### src/rtl/memory_access_sequencer_pkg.sv
// Shared memory-access definitions: funct3 load/store encodings plus size and
// alignment helpers used by the sequencer and the core's writeback path.
package memory_access_sequencer_pkg;

  localparam int BYTE_WIDTH = 8;

  typedef enum logic [2:0] {
    FUNCT3_BYTE              = 3'b000,
    FUNCT3_HALFWORD          = 3'b001,
    FUNCT3_WORD              = 3'b010,
    FUNCT3_UNSIGNED_BYTE     = 3'b100,
    FUNCT3_UNSIGNED_HALFWORD = 3'b101
  } memory_funct3_t;

  // Number of byte beats an access needs; 0 marks an encoding with no access size.
  function automatic logic [2:0] access_bytes(input logic [2:0] funct3);
    logic [2:0] bytes;
    case (funct3)
      FUNCT3_BYTE, FUNCT3_UNSIGNED_BYTE:         bytes = 3'd1;
      FUNCT3_HALFWORD, FUNCT3_UNSIGNED_HALFWORD: bytes = 3'd2;
      FUNCT3_WORD:                               bytes = 3'd4;
      default:                                   bytes = 3'd0;
    endcase
    return bytes;
  endfunction

  function automatic logic is_misaligned(input logic [2:0] funct3, input logic [1:0] address_low);
    logic bad;
    case (funct3)
      FUNCT3_HALFWORD, FUNCT3_UNSIGNED_HALFWORD: bad = address_low[0];
      FUNCT3_WORD:                               bad = (address_low != 2'b00);
      default:                                   bad = 1'b0;
    endcase
    return bad;
  endfunction

  // Unsigned variants only make sense for loads; stores with them are rejected.
  function automatic logic is_illegal(input logic write, input logic [2:0] funct3);
    logic unsigned_op;
    unsigned_op = (funct3 == FUNCT3_UNSIGNED_BYTE) || (funct3 == FUNCT3_UNSIGNED_HALFWORD);
    return (access_bytes(funct3) == 3'd0) || (write && unsigned_op);
  endfunction

endpackage

### src/rtl/memory_access_sequencer_if.sv
// Core-side request/response channel and the 8-bit valid/ready memory bus.
interface mem_request_if #(
  parameter int ADDRESS_WIDTH = 16,
  parameter int DATA_WIDTH    = 32
);
  logic                     request_valid;
  logic                     request_ready;
  logic                     request_write;
  logic [2:0]               request_funct3;
  logic [ADDRESS_WIDTH-1:0] request_address;
  logic [DATA_WIDTH-1:0]    request_write_data;
  logic                     response_valid;
  logic [DATA_WIDTH-1:0]    response_read_data;
  logic                     response_error;

  modport master (
    output request_valid, request_write, request_funct3, request_address, request_write_data,
    input  request_ready, response_valid, response_read_data, response_error
  );

  modport slave (
    input  request_valid, request_write, request_funct3, request_address, request_write_data,
    output request_ready, response_valid, response_read_data, response_error
  );
endinterface

interface mem_bus_if #(
  parameter int ADDRESS_WIDTH = 16
);
  logic                     bus_valid;
  logic                     bus_ready;
  logic                     bus_write;
  logic [ADDRESS_WIDTH-1:0] bus_address;
  logic [7:0]               bus_write_data;
  logic [7:0]               bus_read_data;

  modport master (
    output bus_valid, bus_write, bus_address, bus_write_data,
    input  bus_ready, bus_read_data
  );

  modport slave (
    input  bus_valid, bus_write, bus_address, bus_write_data,
    output bus_ready, bus_read_data
  );
endinterface

### src/rtl/memory_access_sequencer_load_extender.sv
// Combinational sign/zero extension of assembled load bytes, selected by funct3.
module load_extender
  import memory_access_sequencer_pkg::*;
#(
  parameter int DATA_WIDTH = 32
) (
  input  logic [2:0]            funct3,
  input  logic [DATA_WIDTH-1:0] raw_data,
  output logic [DATA_WIDTH-1:0] data
);

  always_comb begin
    data = '0;
    case (funct3)
      FUNCT3_BYTE:              data = {{(DATA_WIDTH-8){raw_data[7]}}, raw_data[7:0]};
      FUNCT3_HALFWORD:          data = {{(DATA_WIDTH-16){raw_data[15]}}, raw_data[15:0]};
      FUNCT3_UNSIGNED_BYTE:     data = {{(DATA_WIDTH-8){1'b0}}, raw_data[7:0]};
      FUNCT3_UNSIGNED_HALFWORD: data = {{(DATA_WIDTH-16){1'b0}}, raw_data[15:0]};
      FUNCT3_WORD:              data = raw_data;
      default:                  data = '0;
    endcase
  end

endmodule

### src/rtl/memory_access_sequencer.sv
// Splits one core load/store into little-endian byte beats on an 8-bit
// valid/ready bus, assembles read bytes and returns an extended response.
module memory_access_sequencer
  import memory_access_sequencer_pkg::*;
#(
  parameter int ADDRESS_WIDTH = 16,
  parameter int DATA_WIDTH    = 32
) (
  input logic         clock,
  input logic         reset,
  mem_request_if.slave core,
  mem_bus_if.master    bus
);

  localparam int LANES  = DATA_WIDTH / BYTE_WIDTH;
  localparam int BEAT_W = $clog2(LANES);

  typedef enum logic [1:0] {IDLE, TRANSFER, RESPOND} state_t;

  state_t                               state_reg, state_next;
  logic                                 write_reg, write_next;
  logic [2:0]                           funct3_reg, funct3_next;
  logic [ADDRESS_WIDTH-1:0]             base_reg, base_next;
  logic [DATA_WIDTH-1:0]                wdata_reg, wdata_next;
  logic [BEAT_W-1:0]                    beat_reg, beat_next;
  logic [BEAT_W:0]                      beats_reg, beats_next;
  logic [LANES-1:0][BYTE_WIDTH-1:0]     lanes_reg, lanes_next;
  logic                                 bus_valid_reg, bus_valid_next;
  logic [ADDRESS_WIDTH-1:0]             bus_addr_reg, bus_addr_next;
  logic [BYTE_WIDTH-1:0]                bus_wdata_reg, bus_wdata_next;
  logic                                 resp_valid_reg, resp_valid_next;
  logic [DATA_WIDTH-1:0]                resp_data_reg, resp_data_next;
  logic                                 resp_err_reg, resp_err_next;
  logic                                 ready_reg, ready_next;

  logic [LANES-1:0][BYTE_WIDTH-1:0]     merged_lanes;
  logic [BYTE_WIDTH-1:0]                write_bytes [LANES];
  logic [DATA_WIDTH-1:0]                extended;
  logic [BEAT_W-1:0]                    beat_inc;
  logic                                 last_beat;
  logic                                 request_bad;

  // Lane view with the byte currently on the bus dropped into the active lane,
  // so the final beat's data can be extended in the same cycle it arrives.
  generate
    for (genvar gi = 0; gi < LANES; gi++) begin : g_lane
      assign write_bytes[gi]  = wdata_reg[gi*BYTE_WIDTH +: BYTE_WIDTH];
      assign merged_lanes[gi] = (BEAT_W'(gi) == beat_reg) ? bus.bus_read_data : lanes_reg[gi];
    end
  endgenerate

  load_extender #(.DATA_WIDTH(DATA_WIDTH)) u_load_extender (
    .funct3   (funct3_reg),
    .raw_data (merged_lanes),
    .data     (extended)
  );

  assign beat_inc    = beat_reg + BEAT_W'(1);
  assign last_beat   = ({1'b0, beat_reg} + (BEAT_W+1)'(1)) == beats_reg;
  assign request_bad = is_illegal(core.request_write, core.request_funct3) ||
                       is_misaligned(core.request_funct3, core.request_address[1:0]);

  always_comb begin
    state_next      = state_reg;
    write_next      = write_reg;
    funct3_next     = funct3_reg;
    base_next       = base_reg;
    wdata_next      = wdata_reg;
    beat_next       = beat_reg;
    beats_next      = beats_reg;
    lanes_next      = lanes_reg;
    bus_valid_next  = bus_valid_reg;
    bus_addr_next   = bus_addr_reg;
    bus_wdata_next  = bus_wdata_reg;
    resp_valid_next = 1'b0;
    resp_data_next  = resp_data_reg;
    resp_err_next   = resp_err_reg;
    ready_next      = ready_reg;

    case (state_reg)
      IDLE: begin
        if (core.request_valid && ready_reg) begin
          write_next  = core.request_write;
          funct3_next = core.request_funct3;
          base_next   = core.request_address;
          wdata_next  = core.request_write_data;
          beat_next   = '0;
          beats_next  = (BEAT_W+1)'(access_bytes(core.request_funct3));
          lanes_next  = '0;
          ready_next  = 1'b0;
          if (request_bad) begin
            state_next      = RESPOND;
            resp_valid_next = 1'b1;
            resp_err_next   = 1'b1;
            resp_data_next  = '0;
          end else begin
            state_next     = TRANSFER;
            bus_valid_next = 1'b1;
            bus_addr_next  = core.request_address;
            bus_wdata_next = core.request_write_data[BYTE_WIDTH-1:0];
          end
        end
      end

      TRANSFER: begin
        // bus_valid is always high here, so bus_ready alone marks a completed beat.
        if (bus.bus_ready) begin
          lanes_next = merged_lanes;
          if (last_beat) begin
            state_next      = RESPOND;
            bus_valid_next  = 1'b0;
            resp_valid_next = 1'b1;
            resp_err_next   = 1'b0;
            resp_data_next  = write_reg ? '0 : extended;
          end else begin
            beat_next      = beat_inc;
            bus_addr_next  = base_reg + ADDRESS_WIDTH'(beat_inc);
            bus_wdata_next = write_bytes[beat_inc];
          end
        end
      end

      RESPOND: begin
        state_next = IDLE;
        ready_next = 1'b1;
      end

      default: begin
        state_next = IDLE;
        ready_next = 1'b1;
      end
    endcase
  end

  always_ff @(posedge clock) begin
    if (reset) begin
      state_reg      <= IDLE;
      write_reg      <= 1'b0;
      funct3_reg     <= '0;
      base_reg       <= '0;
      wdata_reg      <= '0;
      beat_reg       <= '0;
      beats_reg      <= '0;
      lanes_reg      <= '0;
      bus_valid_reg  <= 1'b0;
      bus_addr_reg   <= '0;
      bus_wdata_reg  <= '0;
      resp_valid_reg <= 1'b0;
      resp_data_reg  <= '0;
      resp_err_reg   <= 1'b0;
      ready_reg      <= 1'b1;
    end else begin
      state_reg      <= state_next;
      write_reg      <= write_next;
      funct3_reg     <= funct3_next;
      base_reg       <= base_next;
      wdata_reg      <= wdata_next;
      beat_reg       <= beat_next;
      beats_reg      <= beats_next;
      lanes_reg      <= lanes_next;
      bus_valid_reg  <= bus_valid_next;
      bus_addr_reg   <= bus_addr_next;
      bus_wdata_reg  <= bus_wdata_next;
      resp_valid_reg <= resp_valid_next;
      resp_data_reg  <= resp_data_next;
      resp_err_reg   <= resp_err_next;
      ready_reg      <= ready_next;
    end
  end

  // Idle flag is held high through reset; the reset term keeps acceptance off meanwhile.
  assign core.request_ready      = ready_reg && !reset;
  assign core.response_valid     = resp_valid_reg;
  assign core.response_read_data = resp_data_reg;
  assign core.response_error     = resp_err_reg;

  assign bus.bus_valid      = bus_valid_reg;
  assign bus.bus_write      = write_reg;
  assign bus.bus_address    = bus_addr_reg;
  assign bus.bus_write_data = bus_wdata_reg;

endmodule
### src/flat_wrapper.sv
// flat-port wrapper written by rule: the top's interface ports become plain ports
module memory_access_sequencer_flat import memory_access_sequencer_pkg::*;
#(
  parameter int ADDRESS_WIDTH = 16,
  parameter int DATA_WIDTH    = 32
)
  (clock, reset, core_request_valid, core_request_write, core_request_funct3, core_request_address, core_request_write_data, core_request_ready, core_response_valid, core_response_read_data, core_response_error, bus_bus_valid, bus_bus_write, bus_bus_address, bus_bus_write_data, bus_bus_ready, bus_bus_read_data);
  mem_request_if #(.ADDRESS_WIDTH(ADDRESS_WIDTH), .DATA_WIDTH(DATA_WIDTH)) core_i ();
  mem_bus_if #(.ADDRESS_WIDTH(ADDRESS_WIDTH)) bus_i ();
  input logic clock;
  input logic reset;
  input wire logic [$bits(core_i.request_valid)-1:0] core_request_valid;
  input wire logic [$bits(core_i.request_write)-1:0] core_request_write;
  input wire logic [$bits(core_i.request_funct3)-1:0] core_request_funct3;
  input wire logic [$bits(core_i.request_address)-1:0] core_request_address;
  input wire logic [$bits(core_i.request_write_data)-1:0] core_request_write_data;
  output wire logic [$bits(core_i.request_ready)-1:0] core_request_ready;
  output wire logic [$bits(core_i.response_valid)-1:0] core_response_valid;
  output wire logic [$bits(core_i.response_read_data)-1:0] core_response_read_data;
  output wire logic [$bits(core_i.response_error)-1:0] core_response_error;
  output wire logic [$bits(bus_i.bus_valid)-1:0] bus_bus_valid;
  output wire logic [$bits(bus_i.bus_write)-1:0] bus_bus_write;
  output wire logic [$bits(bus_i.bus_address)-1:0] bus_bus_address;
  output wire logic [$bits(bus_i.bus_write_data)-1:0] bus_bus_write_data;
  input wire logic [$bits(bus_i.bus_ready)-1:0] bus_bus_ready;
  input wire logic [$bits(bus_i.bus_read_data)-1:0] bus_bus_read_data;
  assign core_i.request_valid = core_request_valid;
  assign core_i.request_write = core_request_write;
  assign core_i.request_funct3 = core_request_funct3;
  assign core_i.request_address = core_request_address;
  assign core_i.request_write_data = core_request_write_data;
  assign core_request_ready = core_i.request_ready;
  assign core_response_valid = core_i.response_valid;
  assign core_response_read_data = core_i.response_read_data;
  assign core_response_error = core_i.response_error;
  assign bus_bus_valid = bus_i.bus_valid;
  assign bus_bus_write = bus_i.bus_write;
  assign bus_bus_address = bus_i.bus_address;
  assign bus_bus_write_data = bus_i.bus_write_data;
  assign bus_i.bus_ready = bus_bus_ready;
  assign bus_i.bus_read_data = bus_bus_read_data;
  memory_access_sequencer #(.ADDRESS_WIDTH(ADDRESS_WIDTH), .DATA_WIDTH(DATA_WIDTH)) u_core (.clock(clock), .reset(reset), .core(core_i), .bus(bus_i));
endmodule
### config.mk
export PLATFORM = asap7
export DESIGN_NAME = memory_access_sequencer_flat
export DESIGN_NICKNAME = d
export VERILOG_FILES = /design/src/rtl/memory_access_sequencer_pkg.sv /design/src/rtl/memory_access_sequencer_if.sv /design/src/rtl/memory_access_sequencer_load_extender.sv /design/src/rtl/memory_access_sequencer.sv /design/src/flat_wrapper.sv
export SDC_FILE = /design/constraint.sdc
export NUM_CORES = 1
export LEC_CHECK = 0
export BUFFER_PORTS_ARGS = -buffer_cell BUFx2_ASAP7_75t_R
export CAP_MARGIN = 20
export CELL_PAD_IN_SITES_DETAIL_PLACEMENT = 1
export CELL_PAD_IN_SITES_GLOBAL_PLACEMENT = 1
export CORE_MARGIN = 1
export CORE_UTILIZATION = 35
export CORNER = TC
export DETAILED_ROUTE_END_ITERATION = 8
export HOLD_SLACK_MARGIN = 12.0
export PLACE_DENSITY_LB_ADDON = 0.1
export RECOVER_POWER = 25
export SLEW_MARGIN = 20
export SYNTH_ARGS = -nofsm -noshare
export SYNTH_HDL_FRONTEND = slang
export SYNTH_SLANG_ARGS = --single-unit
### constraint.sdc
# times in ps, capacitances in fF
create_clock -name clock -period 560 [get_ports clock]
set_clock_uncertainty 5 [all_clocks]
set_input_delay 168 -clock clock [delete_from_list [all_inputs] [get_ports clock]]
set_output_delay 168 -clock clock [all_outputs]
set_load 1 [all_outputs]
==> results.md <==
- Outcome: complete, but fails checks
- Failing checks: slew limit
- M4 routed WL: 175 µm
- Pwr Density: 8270 mW/mm²
- Synth Register Bits: roughly 150
- Max-slew violations: ~200
- Syn Nets: 918
- Mapped Cells: 853
- Share of layout cells above drive strength 1: 0.404
- Chip width: 19.9 µm
- GRT Resource Usage Total: 0.0834
- ANT cells: 0
- Crit path max-delay cell type: BUFx2
- YS warnings: 1
- Area growth, synth to finish: 11.6%
- Worst path max stage delay: 126 ps
- Worst setup SP type: input port
- NetSw: 315 µW
- Min Tclk post-route: 495 ps
- Starting Density: 0.357
- I/O pin count: 125
- Crit Path Class: input port to register
- Mapped Area: 112 µm²
- CORE AREA: 313 µm²
- DP HPWL: 1860 µm
- DR vias: 8083
- Critical Path RT: 620 ps
- Hold path endpoint: u_core.bus.bus_address[10]
- Measured slew at the worst slew-check pin: 435 ps
- VDD IR max: 2.31 mV
- Clock sink count: roughly 150
- Worst R2R Start: u_core.beat_reg[1]
- Setup bufs post-CTS: 0
- # setup viols final: 0
- Comb pwr share: 0.284
- RSZ-0062 raised after global routing: false
- TritonCTS Buffers: 17
- Total Wirelength: 2670 µm
- Internal Power: 715 µW
- Row count: 65
- Final GP Congestion: roughly 0.53
- Global-route wire length before repair: 4160 µm
- Switching Share: 0.306
- FF/Latch Area: 44.0 µm²
- H-Tree Level Count: 4
- Max-cap viol count: 0
- Remaining antenna violation count: 0
- Final Non-Filler Cells: 1076
- Critical Path Most Common Cell: BUFx2
- Total gr overflow: 0
- Min Hold Slack: around 55 ps
- Setup_tns: 0 ps
- Die H: approximately 20 µm
- Max Clk Rate: 2.02 GHz
- WL/cell: 2.48 µm
- Drt via density: 7.51
- Hold path depth: 1
- M2 wire length: 1110 µm
- Hold Vio Cnt, Final: 0
- DRT Pass-1 Iters: 4
- Sequential Power Share: 0.409
- Vias in the first global route: 7869
- Final nets: 1001
- Placed Cells: 1047
- Share of the yosys chip area belonging to registers: 0.394
- Async SR Flop Fraction: 0
- CTS resizes: 0
- Critical path arrival: 555 ps
- CTS root buffer: BUFx4
- Maximum number of pins on one net before global-route repair: 104
- FF-to-FF End: u_core.bus.bus_address[13]
- Filler cells: between 1500 and 2000
- Slew headroom: -0.358
- Clock Path Buffers: 2
- M3 routed WL: 1300 µm
- Critical-path maximum fanout: 103
- Post-route DRC: 0
- Area of the multi-input gates: 56.9 µm²
- Clk Latency, worst-skew pair: 86 ps
- Die Area: just under 400 µm²
- Hold Path Class: register to register
- Mapped Avg Cell Area: 0.131 µm²
- Hold wc startpoint: u_core.bus.bus_address[10]
- CTS tree: done
- Critical Path Sink Type: register
- Crit path cell chain: BUFx2 > BUFx2 > INVx1 > BUFx2 > AND4x1 > AO32x1
- Port bufs: ~120
- Worst r2r path cells: 9
- CTS Hold Bufs: 0
- Design area: around 120 µm²
- Dpl cell area: 119 µm²
- Top FF cell, synth: DFFHQNx1
- Fin crit share: 0.884
- First DRT Iteration DRCs: between 150 and 200
- Clock slew seen by the registers of the worst setup and hold paths: about 17 ps
- R2R Setup Slk: between 70 and 80 ps
- Clock share of power: 0.307
- Synth unique cells: 41
- Leak: ~0.11 µW
[worst max-delay path: cells and delay by family]
family | cells | cell delay [ps]
and+or+nand+nor | 1 | 72
buffers and inverters | 4 | 228
AOI/OAI and AO/OA | 1 | 26
[power groups by stage]
stage	logic, µW	clock network (µW)	registers, µW
finish	293	317	422
global route	311	330	424
CTS	291	321	422
detailed placement	289	0	432
global placement	286	0	432
floorplan	251	0	427
[how the worst max path moves through the flow]
stage	start	depth (start not counted)	slack, ps	to
after global placement	u_core.beat_reg[1]	9	80	u_core.bus.bus_address[12]
after global routing	u_core.beat_reg[1]	9	54	u_core.bus.bus_address[13]
after CTS	u_core.beat_reg[1]	9	72	u_core.bus.bus_address[13]
final	reset	6	65	u_core.bus.bus_address[15]
after detailed placement	u_core.beat_reg[1]	9	73	u_core.bus.bus_address[12]
after floorplan	u_core.beat_reg[0]	12	82	u_core.bus.bus_address[12]
[stage by stage]
step           total power (µW)  utilization  setup slack [ps]
5_1_grt                    1060        0.398              53.8
3_5_place_dp                721        0.382              72.8
2_1_floorplan               678            -              81.9
3_3_place_gp                718        0.382              80.2
6_report                   1030        0.398              65.0
4_1_cts                    1030        0.399              71.6
[layout by cell type (no fill, tap or decap), types with 5 or more instances in the layout]
cell	synthesis	final
OAI21x1	30	30
BUFx3	4	6
AND2x2	50	50
DFFHQNx1	151	150
OA21x2	30	30
OAI22x1	25	25
OR4x1	16	16
AO32x1	25	25
OR3x1	15	15
NOR2x1	7	8
BUFx10	0	19
AO21x1	36	36
BUFx2	54	131
AND3x1	27	27
OR2x2	13	13
NAND2x1	93	93
OA211x2	98	98
INVx1	103	103
AND4x1	7	7
AOI21x1	5	5
AOI211x1	9	9
AO22x2	7	7
XNOR2x2	5	5
[cell usage after synthesis (all sizes together), types with 25 or more instances]
cell type | n | area share
OA211 | 98 | 0.10
AND3 | 27 | 0.021
INV | 103 | 0.040
AND2 | 51 | 0.040
BUF | 71 | 0.055
OA21 | 30 | 0.027
AO32 | 25 | 0.026
OAI22 | 25 | 0.033
DFFHQN | 151 | 0.39
NAND2 | 95 | 0.075
AO21 | 36 | 0.028
OAI21 | 30 | 0.031
[metal layers]
metal  share of wire  track usage
M7                 0            0
M6                 0            0
M5             0.031       0.0206
M4             0.066       0.0257
M3              0.49        0.169
M2              0.42        0.189
[layout make-up]
type / instances / share of cell area
well taps: 130 / 0.0304
repair buffers: 135 / 0.0797
inverters: 103 / 0.0362
clock buffers: 25 / 0.0411
multi-input cells: 528 / 0.456
clock inverters: 4 / 0.00257
flip-flops and latches: 151 / 0.354
[logic make-up after synthesis]
family | count (synthesis) | share of synthesized area
buffers and inverters | 174 | 0.0957
adder cells (fa/ha/maj) | 1 | 0.00183
XOR/XNOR | 9 | 0.0129
AO/OA/AOI/OAI | 275 | 0.295
AND/OR/NAND/NOR | 243 | 0.200
flip-flops | 151 | 0.394
Power figures use the tool's default switching activity.
